[src/rtl/hidden_layer.sv]
`default_nettype none
// ============================================================================
//  Module      : hidden_layer
//  Description : Two-layer fixed-point MLP core (10 inputs -> 5 hidden ->
//                3 outputs). One serial signed MAC evaluates one weight per
//                cycle from an internal, loadable 65-entry weight memory.
//
//  Ports
//    clk          rising-edge clock
//    rst_n        asynchronous active-low reset
//    i_we         weight-load request (acted on only in IDLE)
//    i_in         run enable: start / continue inference
//    i_in_val     10 x 10-bit unsigned features, feature i at [i*10 +: 10]
//                 (feature 0 doubles as weight write data while loading)
//    o_out_val    5 x 10-bit hidden activations, neuron j at [j*10 +: 10]
//    o_out_val1   3 x 10-bit output activations, neuron k at [k*10 +: 10]
//    o_state      current FSM state code
//    o_address    current weight-memory address
//
//  Revision    : 1.0  initial release
// ============================================================================
module hidden_layer #(
    parameter int                 FRAC  = 0,
    parameter logic signed [9:0]  WINIT = 10'sd1
) (
    input  logic         clk,
    input  logic         rst_n,
    input  logic         i_we,
    input  logic         i_in,
    input  logic [99:0]  i_in_val,
    output logic [49:0]  o_out_val,
    output logic [29:0]  o_out_val1,
    output logic [3:0]   o_state,
    output logic [6:0]   o_address
);

    localparam logic [6:0] c_ADDR_HLAST = 7'd49;   // last hidden-layer weight
    localparam logic [6:0] c_ADDR_OLAST = 7'd64;   // last output-layer weight

    typedef enum logic [3:0] {
        S_IDLE = 4'd0,
        S_LOAD = 4'd1,
        S_HMAC = 4'd2,
        S_OMAC = 4'd3,
        S_DONE = 4'd4
    } state_t;

    // ------------------------------------------------------------------
    // Registers
    // ------------------------------------------------------------------
    state_t              r_state;
    logic [6:0]          r_addr;
    logic [3:0]          r_sub;     // input index within the current neuron
    logic [2:0]          r_neu;     // neuron index within the current layer
    logic signed [25:0]  r_acc;
    logic signed [9:0]   r_w    [0:64];
    logic [9:0]          r_out  [0:4];
    logic [9:0]          r_out1 [0:2];

    // ------------------------------------------------------------------
    // Next-state / control wires
    // ------------------------------------------------------------------
    state_t              w_state_nxt;
    logic [6:0]          w_addr_nxt;
    logic [3:0]          w_sub_nxt;
    logic [2:0]          w_neu_nxt;
    logic                w_acc_clr;
    logic                w_mac_en;
    logic                w_wr_en;
    logic                w_h_wr;
    logic                w_o_wr;

    // Datapath wires
    logic [9:0]          w_in [0:9];
    logic [9:0]          w_x;
    logic signed [9:0]   w_w_sel;
    logic signed [20:0]  w_prod;
    logic signed [25:0]  w_acc_sum;
    logic [9:0]          w_act;

    // ------------------------------------------------------------------
    // Unpack the flat feature bus and pack the activation arrays
    // ------------------------------------------------------------------
    genvar gi;
    generate
        for (gi = 0; gi < 10; gi++) begin : g_in_unpack
            assign w_in[gi] = i_in_val[gi*10 +: 10];
        end
        for (gi = 0; gi < 5; gi++) begin : g_out_pack
            assign o_out_val[gi*10 +: 10] = r_out[gi];
        end
        for (gi = 0; gi < 3; gi++) begin : g_out1_pack
            assign o_out_val1[gi*10 +: 10] = r_out1[gi];
        end
    endgenerate

    assign o_state   = r_state;
    assign o_address = r_addr;

    // ------------------------------------------------------------------
    // Activation: scale, ReLU, saturate to 10 unsigned bits
    // ------------------------------------------------------------------
    function automatic logic [9:0] act(input logic signed [25:0] a);
        logic signed [25:0] y;
        y = a >>> FRAC;
        if (y[25])
            act = 10'd0;
        else if (y > 26'sd1023)
            act = 10'd1023;
        else
            act = y[9:0];
    endfunction

    // ------------------------------------------------------------------
    // MAC datapath (combinational part)
    // ------------------------------------------------------------------
    always_comb begin
        w_x = 10'd0;
        if (r_state == S_OMAC)
            w_x = r_out[r_sub[2:0]];
        else
            w_x = w_in[r_sub];
    end

    assign w_w_sel   = r_w[r_addr];
    // Features are unsigned: a zero MSB keeps them positive in the signed product.
    assign w_prod    = $signed({1'b0, w_x}) * w_w_sel;
    assign w_acc_sum = r_acc + {{5{w_prod[20]}}, w_prod};
    assign w_act     = act(w_acc_sum);

    // ------------------------------------------------------------------
    // FSM next-state and control
    // ------------------------------------------------------------------
    always_comb begin
        w_state_nxt = r_state;
        w_addr_nxt  = r_addr;
        w_sub_nxt   = r_sub;
        w_neu_nxt   = r_neu;
        w_acc_clr   = 1'b0;
        w_mac_en    = 1'b0;
        w_wr_en     = 1'b0;
        w_h_wr      = 1'b0;
        w_o_wr      = 1'b0;

        case (r_state)
            S_IDLE: begin
                if (i_we) begin
                    w_state_nxt = S_LOAD;
                    w_addr_nxt  = 7'd0;
                end else if (i_in) begin
                    w_state_nxt = S_HMAC;
                    w_addr_nxt  = 7'd0;
                    w_sub_nxt   = 4'd0;
                    w_neu_nxt   = 3'd0;
                    w_acc_clr   = 1'b1;
                end
            end

            S_LOAD: begin
                // The current cycle always writes; dropping WE ends the load
                // after this final word.
                w_wr_en = 1'b1;
                if ((r_addr == c_ADDR_OLAST) || !i_we) begin
                    w_state_nxt = S_IDLE;
                    w_addr_nxt  = 7'd0;
                end else begin
                    w_addr_nxt  = r_addr + 7'd1;
                end
            end

            S_HMAC: begin
                w_mac_en   = 1'b1;
                w_addr_nxt = r_addr + 7'd1;
                if (r_sub == 4'd9) begin
                    w_h_wr    = 1'b1;
                    w_acc_clr = 1'b1;
                    w_sub_nxt = 4'd0;
                    w_neu_nxt = r_neu + 3'd1;
                end else begin
                    w_sub_nxt = r_sub + 4'd1;
                end
                if (r_addr == c_ADDR_HLAST) begin
                    w_state_nxt = S_OMAC;
                    w_neu_nxt   = 3'd0;
                end
            end

            S_OMAC: begin
                w_mac_en = 1'b1;
                if (r_sub == 4'd4) begin
                    w_o_wr    = 1'b1;
                    w_acc_clr = 1'b1;
                    w_sub_nxt = 4'd0;
                    w_neu_nxt = r_neu + 3'd1;
                end else begin
                    w_sub_nxt = r_sub + 4'd1;
                end
                if (r_addr == c_ADDR_OLAST)
                    w_state_nxt = S_DONE;
                else
                    w_addr_nxt  = r_addr + 7'd1;
            end

            S_DONE: begin
                w_addr_nxt = 7'd0;
                if (i_in) begin
                    w_state_nxt = S_HMAC;
                    w_sub_nxt   = 4'd0;
                    w_neu_nxt   = 3'd0;
                    w_acc_clr   = 1'b1;
                end else begin
                    w_state_nxt = S_IDLE;
                end
            end

            default: begin
                w_state_nxt = S_IDLE;
                w_addr_nxt  = 7'd0;
            end
        endcase
    end

    // ------------------------------------------------------------------
    // FSM state and sequencing counters
    // ------------------------------------------------------------------
    always_ff @(posedge clk or negedge rst_n) begin
        if (!rst_n) begin
            r_state <= S_IDLE;
            r_addr  <= 7'd0;
            r_sub   <= 4'd0;
            r_neu   <= 3'd0;
        end else begin
            r_state <= w_state_nxt;
            r_addr  <= w_addr_nxt;
            r_sub   <= w_sub_nxt;
            r_neu   <= w_neu_nxt;
        end
    end

    // ------------------------------------------------------------------
    // Accumulator and activation registers
    // ------------------------------------------------------------------
    always_ff @(posedge clk or negedge rst_n) begin
        if (!rst_n) begin
            r_acc <= 26'sd0;
            for (int j = 0; j < 5; j++) r_out[j]  <= 10'd0;
            for (int k = 0; k < 3; k++) r_out1[k] <= 10'd0;
        end else begin
            if (w_acc_clr)
                r_acc <= 26'sd0;
            else if (w_mac_en)
                r_acc <= w_acc_sum;
            if (w_h_wr)
                r_out[r_neu] <= w_act;
            if (w_o_wr)
                r_out1[r_neu[1:0]] <= w_act;
        end
    end

    // ------------------------------------------------------------------
    // Weight memory
    // ------------------------------------------------------------------
    always_ff @(posedge clk or negedge rst_n) begin
        if (!rst_n) begin
            for (int a = 0; a < 65; a++) r_w[a] <= WINIT;
        end else if (w_wr_en && (r_addr <= c_ADDR_OLAST)) begin
            r_w[r_addr] <= $signed(i_in_val[9:0]);
        end
    end

endmodule
`default_nettype wire

[config.mk]
export PLATFORM = asap7
export DESIGN_NAME = hidden_layer
export DESIGN_NICKNAME = d
export VERILOG_FILES = /design/src/rtl/hidden_layer.sv
export SDC_FILE = /design/constraint.sdc
export NUM_CORES = 1
export LEC_CHECK = 0
export BUFFER_PORTS_ARGS = -buffer_cell BUFx2_ASAP7_75t_R
export CORE_UTILIZATION = 56
export CORNER = BC
export DETAILED_ROUTE_END_ITERATION = 8
export GPL_ROUTABILITY_DRIVEN = 0
export HOLD_SLACK_MARGIN = 12.0
export MAX_ROUTING_LAYER = M5
export PLACE_DENSITY = 0.85
export SLEW_MARGIN = 40
export SYNTH_ARGS = -nofsm -noshare
export SYNTH_HDL_FRONTEND = slang
export SYNTH_SLANG_ARGS = --single-unit
[constraint.sdc]
# times in ps, capacitances in fF
create_clock -name clk -period 2840 [get_ports clk]
set_clock_uncertainty 20 [all_clocks]
set_input_delay 426 -clock clk [delete_from_list [all_inputs] [get_ports clk]]
set_output_delay 426 -clock clk [all_outputs]
set_load 5 [all_outputs]
# Word-level counts from Yosys, hierarchy flattened
# Index checks and enable logic that the tools add are counted.
dict set report word_totals {
  out_inout_bits 91
  reg_bits 774
  in_bits 104
  wordCells 183
}
dict set report classes {
  n_bitwise 5
  add_sub_neg 4
  order_cmp 10
  mul 1
  eq_ne 16
  n_mux 55
  reduce_logical 14
}
# operator count
set op_table {}
lappend op_table {{$bwmux W650} 1}
lappend op_table {{$mux W10} 12}
lappend op_table {{$bmux W10 S7} 1}
lappend op_table {{$demux W10 S7} 1}
lappend op_table {{$mux W26} 2}
lappend op_table {{$bwmux W50} 1}
lappend op_table {{$bmux W10 S4} 1}
lappend op_table {{$mux W4} 9}
lappend op_table {{$bmux W10 S3} 1}
lappend op_table {{$bwmux W30} 1}
lappend op_table {{$demux W10 S3} 1}
lappend op_table {{$mux W7} 4}
lappend op_table {{$pmux W7 S4} 1}
lappend op_table {{$add A26 B26 Y26} 1}
lappend op_table {{$gt A26 B11 Y1 const B} 1}
lappend op_table {{$mul A11 B10 Y21} 1}
lappend op_table {{$demux W10 S2} 1}
lappend op_table {{$pmux W4 S5} 1}
lappend op_table {{$pmux W4 S4} 1}
lappend op_table {{$mux W3} 5}
lappend op_table {{$pmux W3 S4} 1}
lappend op_table {{$eq A4 B2 Y1 const B} 2}
lappend op_table {{$eq A4 B3 Y1 const B} 2}
lappend op_table {{$ge A4 B4 Y1 const B} 2}
lappend op_table {{33 further kinds} 51}

# Depth between registers and ports, before layout
# Gate-level depths: netlist of run 1.
dict set report depth {
  depth_word 11
  mapped_depth 47
  ltp_nobuf 40
}

# Worst setup path before layout of run 1
# No wires, ideal clock.
dict set report synth_timing {
  path_type {input to register}
  from {input port i_in_val[13]}
  to {register r_out1 (netlist bit o_out_val1[14])}
  t_arrival_ps 1331.1
  path_stages 42
  path_buffers 2
  setup_ps 5.4
  setup_slack_ps 1483.5
  required_ps 2814.6
  path_cell_list {NAND2x1 OA211x2 OA33x2 OA211x2 AOI21x1 OA31x2 XOR2x1 XNOR2x2 XNOR2x2 XNOR2x2 XOR2x2 AND3x1 NOR2x1 FAx1 INVx1 FAx1 INVx1 FAx1 [... 6 more ...] OA211x2 OA21x2 BUFx2 AOI211x1 OAI22x1 XNOR2x2 OR2x2 INVx1 OR5x1 NAND2x1 AND3x1 AOI221x1 OR4x1 AND3x1 OR5x1 BUFx3 OR3x2 AO21x1}
}
dict set report synth_between {
  elab_chain_cells 10
}
# element line
set synth_lines {}
lappend synth_lines {{from (decl)} 30} ;# input logic [99:0] i_in_val,
lappend synth_lines {{$bmux W10 S4 (*)} 122} ;# w_x = w_in[r_sub];
lappend synth_lines {{$mux W10 (implied by the code) (*) (2 in series)} 122}
lappend synth_lines {{$mux W10 (*)} 119} ;# if (r_state == S_OMAC)
lappend synth_lines {{$mul A11 B10 Y21 (*)} 127} ;# assign w_prod = $signed({1'b0, w_x}) * w_w_sel;
lappend synth_lines {{$add A26 B26 Y26 (*)} 128} ;# assign w_acc_sum = r_acc + {{5{w_prod[20]}}, w_prod};
lappend synth_lines {{$gt A26 B11 Y1} 108} ;# else if (y > 26'sd1023)
lappend synth_lines {{$mux W10} 108}
lappend synth_lines {{$mux W10 (*)} 106} ;# if (y[25])
lappend synth_lines {{$bwmux W30 (*)} 256} ;# r_out1[r_neu[1:0]] <= w_act;
lappend synth_lines {{to (signal, indexed assignment)} 256}
lappend synth_lines {{to (decl)} 58} ;# logic [9:0] r_out1 [0:2];
# Every way passes the cells marked *; elsewhere a longest branch is shown, timed or not. The select of a mux whose other input is x is not followed.
# A chain may end at the register's enable or synchronous reset.

# Final worst setup path of run 1
dict set report layout_timing {
  from {input port i_in_val[0]}
  to {register r_out1 (netlist bit o_out_val1[15])}
}
# The elaborated chain is that of the path after synthesis.

==> metrics.log, run 1 <==
[metrics] outcome: completed
[metrics] Crit path max-delay family: compound AO/OA/AOI/OAI gates
[metrics] number of antenna cells inserted: 0
[metrics] required time at the worst-slack endpoint: around 2900 ps
[metrics] RSZ-0062 raised after global routing: false
[metrics] number of buffer and inverter stages on the critical path: 5
[metrics] global-route wire length before repair: around 24 mm
[metrics] end-of-flow core utilization: roughly three fifths
[metrics] storage element area: about 290 um^2
[metrics] cells resized by post-CTS repair: 0
[metrics] Netlist cell types: 50
[metrics] most used cell, CP: MAJx2_ASAP7_75t_R
[metrics] M2 layer wirelength in the final routing: 4.76 mm
[metrics] share of layout cells above drive strength 1: a little over a fifth
[metrics] TritonCTS clock tree: built
[metrics] Vert. Die Dim: around 37 um
[metrics] Yosys Warn Count: 1
[metrics] worst hold path cell count: 1
[metrics] most heavily used metal layer in global routing: M2
[metrics] total via count after detailed routing: 48,600
[metrics] io pins: around 200
[metrics] total number of cells along the worst setup path: between 40 and 50
[metrics] Max Cap Violations: 0
[metrics] worst slew pin tran: slightly below 200 ps
[metrics] count of nets after finishing: ~5,900
[metrics] sum of net half-perimeters after detailed placement: 10.3 mm
[metrics] multi-input gate area in the final layout: 338 um^2
[metrics] clock transition at the registers of the reported paths: ~13 ps
[metrics] DR pass1 iterations: 7
[metrics] total number of placement rows: 129
[metrics] effective utilization at floorplan: between 50% and 60%
[metrics] post-detailed-route count of antenna-violating nets: 0
[metrics] number of failing setup endpoints in the final timing report: 0
[metrics] WL per Instance: ~2.6 um
[metrics] clock sinks: 773
[metrics] area fraction of the dominant cell type after synthesis: 42.8%
[metrics] top post-synthesis cells by area: DFFASRHQNx1_ASAP7_75t_R, AO21x1_ASAP7_75t_R, NOR2x1_ASAP7_75t_R, NAND2x1_ASAP7_75t_R, OA211x2_ASAP7_75t_R
[metrics] Sum Neg Setup Slack: 0 ps
[metrics] Hold Violations, Final: 0
[metrics] M4 usage in global routing: 3.11%
[metrics] Global Route Usage Sum: about 18%
[metrics] cells on worst reg2reg path: 37
[metrics] Setup crit start kind: input port
[metrics] aggregate global routing overflow: 0
[metrics] WL M3: approximately 7.9 mm
[metrics] global routing M2 resource utilization: about a third
[metrics] H-Tree Depth: 2
[metrics] critical path class: input port to flop
[metrics] Clk Latency, worst-skew pair: about 85 ps
[metrics] number of CTS-inserted buffers: 41
[metrics] Clock Tree Root: BUFx8_ASAP7_75t_R
[metrics] Main synth FF type: DFFASRHQNx1_ASAP7_75t_R
[metrics] Setup crit end kind: flop
[metrics] Die Wd: roughly 37 um
[metrics] DRC Markers: 0
[metrics] sequential element share of the synthesized area: a little over two fifths
[metrics] synthesized netlist cell count: just over 5,000
[metrics] Crit Path Max Fanout: 26
[metrics] number of input and output port buffers inserted: between 150 and 200
[metrics] Starting DRT DRC Count: between 1,500 and 2,000
[metrics] flop and latch count out of synthesis: approximately 770
[metrics] top cell types by occurrence after synthesis: AO21x1_ASAP7_75t_R, DFFASRHQNx1_ASAP7_75t_R, NOR2x1_ASAP7_75t_R
[metrics] slowest stage delay, CP: ~56 ps
[metrics] hold_buf cts: 0
[metrics] buffer levels on the longest clock path: 3
[metrics] proportion of register bits with asynchronous set or reset after synthesis: 100%
[metrics] arrival time worst endpoint: around 1400 ps
[metrics] synth-to-layout area growth: 8.23%
[metrics] vias in the first global route: ~43,000
[metrics] total die area: 0.00137 mm^2
[metrics] fraction of the cycle the final worst path needs: about 49%
[metrics] slowest cell on the critical path: XOR2x2_ASAP7_75t_R
[metrics] final wirelength: between 15 and 20 mm
[metrics] M3 global-route usage: about 28%
[metrics] Core ar.: roughly 0.0012 mm^2
[metrics] relative slew slack: around 39%
[metrics] routed wire length on M4: between 2 and 3 mm
[metrics] type of the worst min-delay path: flop to flop
[metrics] DR vias/cell: between 8 and 9
[metrics] setup repair bufs after CTS: 0
[metrics] top-count cell post-synth: AO21x1_ASAP7_75t_R
[metrics] pin count of the biggest net entering global routing: between 100 and 150
[metrics] cell taking the most area after synthesis: DFFASRHQNx1_ASAP7_75t_R
[metrics] fmax: a little over 700 MHz
[metrics] per-instance average area after synthesis: 0.135 um^2
[metrics] number of fill cells: ~5,800
[metrics] final number of max-transition violations: 0
[metrics] cell area after synthesis: 685 um^2
[metrics] final worst path period need: around 1400 ps
==> flip-flops by register name (all words and copies together) (netlist names) <==
| register | cells |
|---|---|
| r_w | 650 |
| r_acc | 26 |
| o_state | 3 |
| r_neu | 3 |
| o_out_val | 50 |
| o_out_val1 | 30 |
| o_address | 7 |
| r_sub | 4 |
==> cells by family (layout without fill, tap and decap cells) <==
| kind of cell | count (synthesis) | after routing | share of synthesized area (%) |
|---|---|---|---|
| compound gates | 1446 | 1446 | 21.9 |
| xor+xnor | 110 | 110 | 2.58 |
| fa+ha+maj | 86 | 86 | 2.35 |
| buf+inv | 914 | 820 | 7.89 |
| flops | 773 | 773 | 42.8 |
| other cells | 2 | 774 | 0.0128 |
| simple gates | 1740 | 1740 | 22.4 |
==> final timing paths <==
path	start	slack, ps	endpoint
min	o_out_val[29]	20	o_out_val[29]
max in group asynchronous	rst_n	2194	r_w[120]
max	i_in_val[0]	1442	o_out_val1[15]
max reg2reg	o_address[0]	1486	o_out_val1[15]
min reg2reg	o_out_val[29]	20	o_out_val[29]
min in group asynchronous	rst_n	327	o_out_val1[4]
==> metrics by stage <==
stage	hold slack (ps)	setup WS (ps)	std cells	instance area [um^2]
2_1_floorplan	17.5	1483	5843	719
3_3_place_gp	19.0	1361	5966	713
3_5_place_dp	19.8	1375	5978	717
4_1_cts	19.3	1435	6052	735
5_1_grt	20.2	1422	6072	741
6_report	19.7	1442	6072	741
==> layer usage <==
layer  vias up  part of all wire (%)
M3        4564                    50
M1       17100                     -
M2       26600                    30
M5           0                   2.6
M7           -                     0
M4         305                    17
M6           0                     0
==> worst register-to-register path, delay by kind of cell, from the launching register on <==
| family | cells | stage delay, ps |
|---|---|---|
| AOI/OAI and AO/OA | 10 | 296 |
| adders and majority gates | 8 | 353 |
| and+or+nand+nor | 10 | 282 |
| buffers and inverters | 7 | 256 |
| DFF | 1 | 49 |
| xor gates and xnor gates | 2 | 84 |
==> cell usage in the layout (no fill, tap or decap), types with 48 or more instances in the layout <==
cell type and count:
OA211x2_ASAP7_75t_R 285, AND3x1_ASAP7_75t_R 100, DFFASRHQNx1_ASAP7_75t_R 773, BUFx2_ASAP7_75t_R 199, BUFx16f_ASAP7_75t_R 64, INVx1_ASAP7_75t_R 487, AND2x2_ASAP7_75t_R 216, OR2x2_ASAP7_75t_R 48
OR3x1_ASAP7_75t_R 182, XNOR2x2_ASAP7_75t_R 82, FAx1_ASAP7_75t_R 66, TIEHIx1_ASAP7_75t_R 773, NAND2x1_ASAP7_75t_R 396, AO21x1_ASAP7_75t_R 833, OA21x2_ASAP7_75t_R 103, NOR2x1_ASAP7_75t_R 743
==> cell type report <==
class                           instances  share of cell area [%]
Multi-Input combinational cell       3382                    45.6
Sequential cell                       773                    39.5
Tie cell                              774                    4.57
Timing Repair Buffer                  256                    3.69
Inverter                              490                    2.90
Clock buffer                           62                    2.12
Tap cell                              323                    1.27
Clock inverter                         12                   0.372
Power of run 1 is left out: the tool's default activity adds up to more than one toggle a clock period on the data nets, which glitch-free logic cannot reach.
==> run 2: changes to the inputs <==
- PLACE_DENSITY: 0.85 -> 0.88
- clock period: 2840 -> 1210 ps (I/O delays scaled with it)
==> run 2 against run 1 <==
  * First-iteration DRC count decreased by 4.1%
  * Register-to-register slack worse by 1500 ps
  * Global-route usage is 0.30 points higher
  * Critical endpoint is now o_out_val1[3]
  * Largest cell class unchanged
  * Critical path type is now flop to flop
  * Non-clock buffer count grew 40
  * Clock-buffer cell count decreased by 2
  * Hold slack got worse by 0.45 ps
  * Flip-flop and latch count unchanged
  * Final cell count is 0.64% higher
  * Cell area rose by 0.30%
  * Utilization is 0.19 points higher
  * Die area unchanged
==> metrics.log, run 2 (synthesis gave the netlist of run 1 again) <==
[metrics] share of layout cells above drive strength 1: a little over a fifth
[metrics] number of flip-flops in the largest register: 650
[metrics] buffer levels on the longest clock path: 3
[metrics] slowest cell on the critical path: DFFASRHQNx1_ASAP7_75t_R
[metrics] storage element area: 293 um^2
[metrics] post-detailed-route count of antenna-violating nets: 0
[metrics] Sum Neg Setup Slack: 0 ps
[metrics] TritonCTS clock tree: built
[metrics] multi-input gate area in the final layout: about 340 um^2
[metrics] Clock Tree Root: BUFx8_ASAP7_75t_R
[metrics] Crit Path Max Fanout: 54
[metrics] clock sinks: between 700 and 800
[metrics] WL M3: about 8.0 mm
[metrics] RSZ-0062 raised after global routing: false
[metrics] cells resized by post-CTS repair: 0
[metrics] arrival time worst endpoint: between 1000 and 1500 ps
[metrics] aggregate global routing overflow: 0
[metrics] Critical R2R Launch: o_address[0]
[metrics] final number of max-transition violations: 0
[metrics] startpoint of the tightest hold check path: o_out_val1[9]
[metrics] required time at the worst-slack endpoint: 1262 ps
[metrics] io pins: between 150 and 200
[metrics] number of antenna cells inserted: 0
[metrics] Crit path max-delay family: simple AND/OR/NAND/NOR gates
[metrics] Setup crit start kind: flop
[metrics] final wirelength: ~16 mm
[metrics] DR pass1 iterations: 6
[metrics] number of CTS-inserted buffers: 40
[metrics] Clk Latency, worst-skew pair: 83 ps
[metrics] DR vias/cell: a little over 8
[metrics] clock transition at the registers of the reported paths: between 10 and 15 ps
[metrics] WL per Instance: 2.63 um
[metrics] critical path class: flop to flop
[metrics] Die Wd: between 30 and 40 um
[metrics] total via count after detailed routing: between 40,000 and 50,000
[metrics] H-Tree Depth: 2
[metrics] number of input and output port buffers inserted: just under 200
[metrics] origin of the worst setup path: o_address[0]
[metrics] slowest stage delay, CP: approximately 66 ps
[metrics] total die area: between 0.001 and 0.0015 mm^2
[metrics] outcome: completed
[metrics] effective utilization at floorplan: a little under three fifths
[metrics] pin count of the biggest net entering global routing: 123
[metrics] most used cell, CP: FAx1_ASAP7_75t_R
[metrics] number of fill cells: ~5,500
[metrics] Setup crit end kind: flop
[metrics] hold_buf cts: 0
[metrics] Global Route Usage Sum: 17.9%
[metrics] number of failing setup endpoints in the final timing report: 0
[metrics] worst slew pin tran: approximately 200 ps
[metrics] Hold Violations, Final: 0
[metrics] sum of net half-perimeters after detailed placement: between 10 and 15 mm
[metrics] Vert. Die Dim: 37.0 um
[metrics] number of buffer and inverter stages on the critical path: 6
[metrics] fraction of the cycle the final worst path needs: 98.1%
[metrics] register name with the most flops: r_w
[metrics] routed wire length on M4: just under 3 mm
[metrics] total number of placement rows: ~130
[metrics] synth-to-layout area growth: 8.56%
[metrics] relative slew slack: 38.5%
[metrics] global-route wire length before repair: between 20 and 25 mm
[metrics] Starting DRT DRC Count: roughly 1,500
[metrics] count of nets after finishing: between 5,000 and 6,000
[metrics] final worst path period need: around 1200 ps
[metrics] type of the worst min-delay path: flop to flop
[metrics] top library cells by usage in the layout, fill and taps aside: AO21x1_ASAP7_75t_R, DFFASRHQNx1_ASAP7_75t_R, TIEHIx1_ASAP7_75t_R, NOR2x1_ASAP7_75t_R, INVx1_ASAP7_75t_R
[metrics] M2 layer wirelength in the final routing: 4.69 mm
[metrics] fmax: around 840 MHz
[metrics] Max Cap Violations: 0
[metrics] vias in the first global route: about 43,000
[metrics] DRC Markers: 0
[metrics] Core ar.: ~0.0012 mm^2
[metrics] leading cell type in the layout, fill and taps excluded: AO21x1_ASAP7_75t_R
-- run 2: changes by cell type in the layout (fill, tap and decap cells not counted), moves of 2 or more --
cell                   change
BUFx3_ASAP7_75t_R         +31
BUFx6f_ASAP7_75t_R        +16
BUFx16f_ASAP7_75t_R        -7
CKINVDCx8_ASAP7_75t_R      -2
-- run 2: path summary, 6_finish.rpt --
| path | cells after the start | end | slack, ps |
|---|---|---|---|
| worst max register to register | 37 | o_out_val1[3] | 23 |
| min in group asynchronous | 1 | o_out_val1[9] | 74 |
| max in group asynchronous | 7 | r_w[150] | 756 |
| worst min register to register | 1 | o_out_val1[9] | 19 |
| worst max-delay path | 37 | o_out_val1[3] | 23 |
| worst min-delay path | 1 | o_out_val1[9] | 19 |
-- run 2: worst reg2reg max path, delay by kind of cell, from the launching register on --
family	cells	stage delay, ps
buf+inv	6	183
fa+ha+maj	8	311
simple gates	13	362
compound gates	9	211
flops	1	66
xor+xnor	1	27
-- run 2: timing repair --
| item | CTS | global route |
|---|---|---|
| setup buffers | 0 | 5 |
| setup endpoints to repair | 0 | 77 |
| endpoints found under the hold margin | 0 | 0 |
-- run 2: per-stage QoR --
stage / instances / instance area, um^2 / hold slack [ps] / setup WS [ps] / util, %
floorplan: 5843 / 719 / 17.5 / 14.8 / -
global placement: 6010 / 718 / 18.9 / 42.9 / 59.0
CTS: 6091 / 739 / 19.6 / 23.5 / 60.7
detailed placement: 6018 / 721 / 19.6 / 29.2 / 59.2
finish: 6111 / 744 / 19.3 / 23.3 / 61.1
global route: 6111 / 744 / 20.4 / 3.97 / 61.1
-- run 2: layout make-up --
cell class	count	area share, %
Sequential cell	773	39.4
Clock buffer	60	2.05
Tie cell	774	4.55
Clock inverter	13	0.351
Multi-Input combinational cell	3382	45.4
Timing Repair Buffer	296	4.06
Inverter	490	2.89
Tap cell	323	1.27
-- run 2: metal layers --
layer	GRT usage [%]	part of all wire, %	up-vias
M1	-	-	17200
M2	32.5	29	26900
M3	28.5	50	4847
M4	3.90	18	305
M5	2.49	2.7	0
M6	-	0	0
M7	-	0	-
Power of run 2 is left out for the same reason.
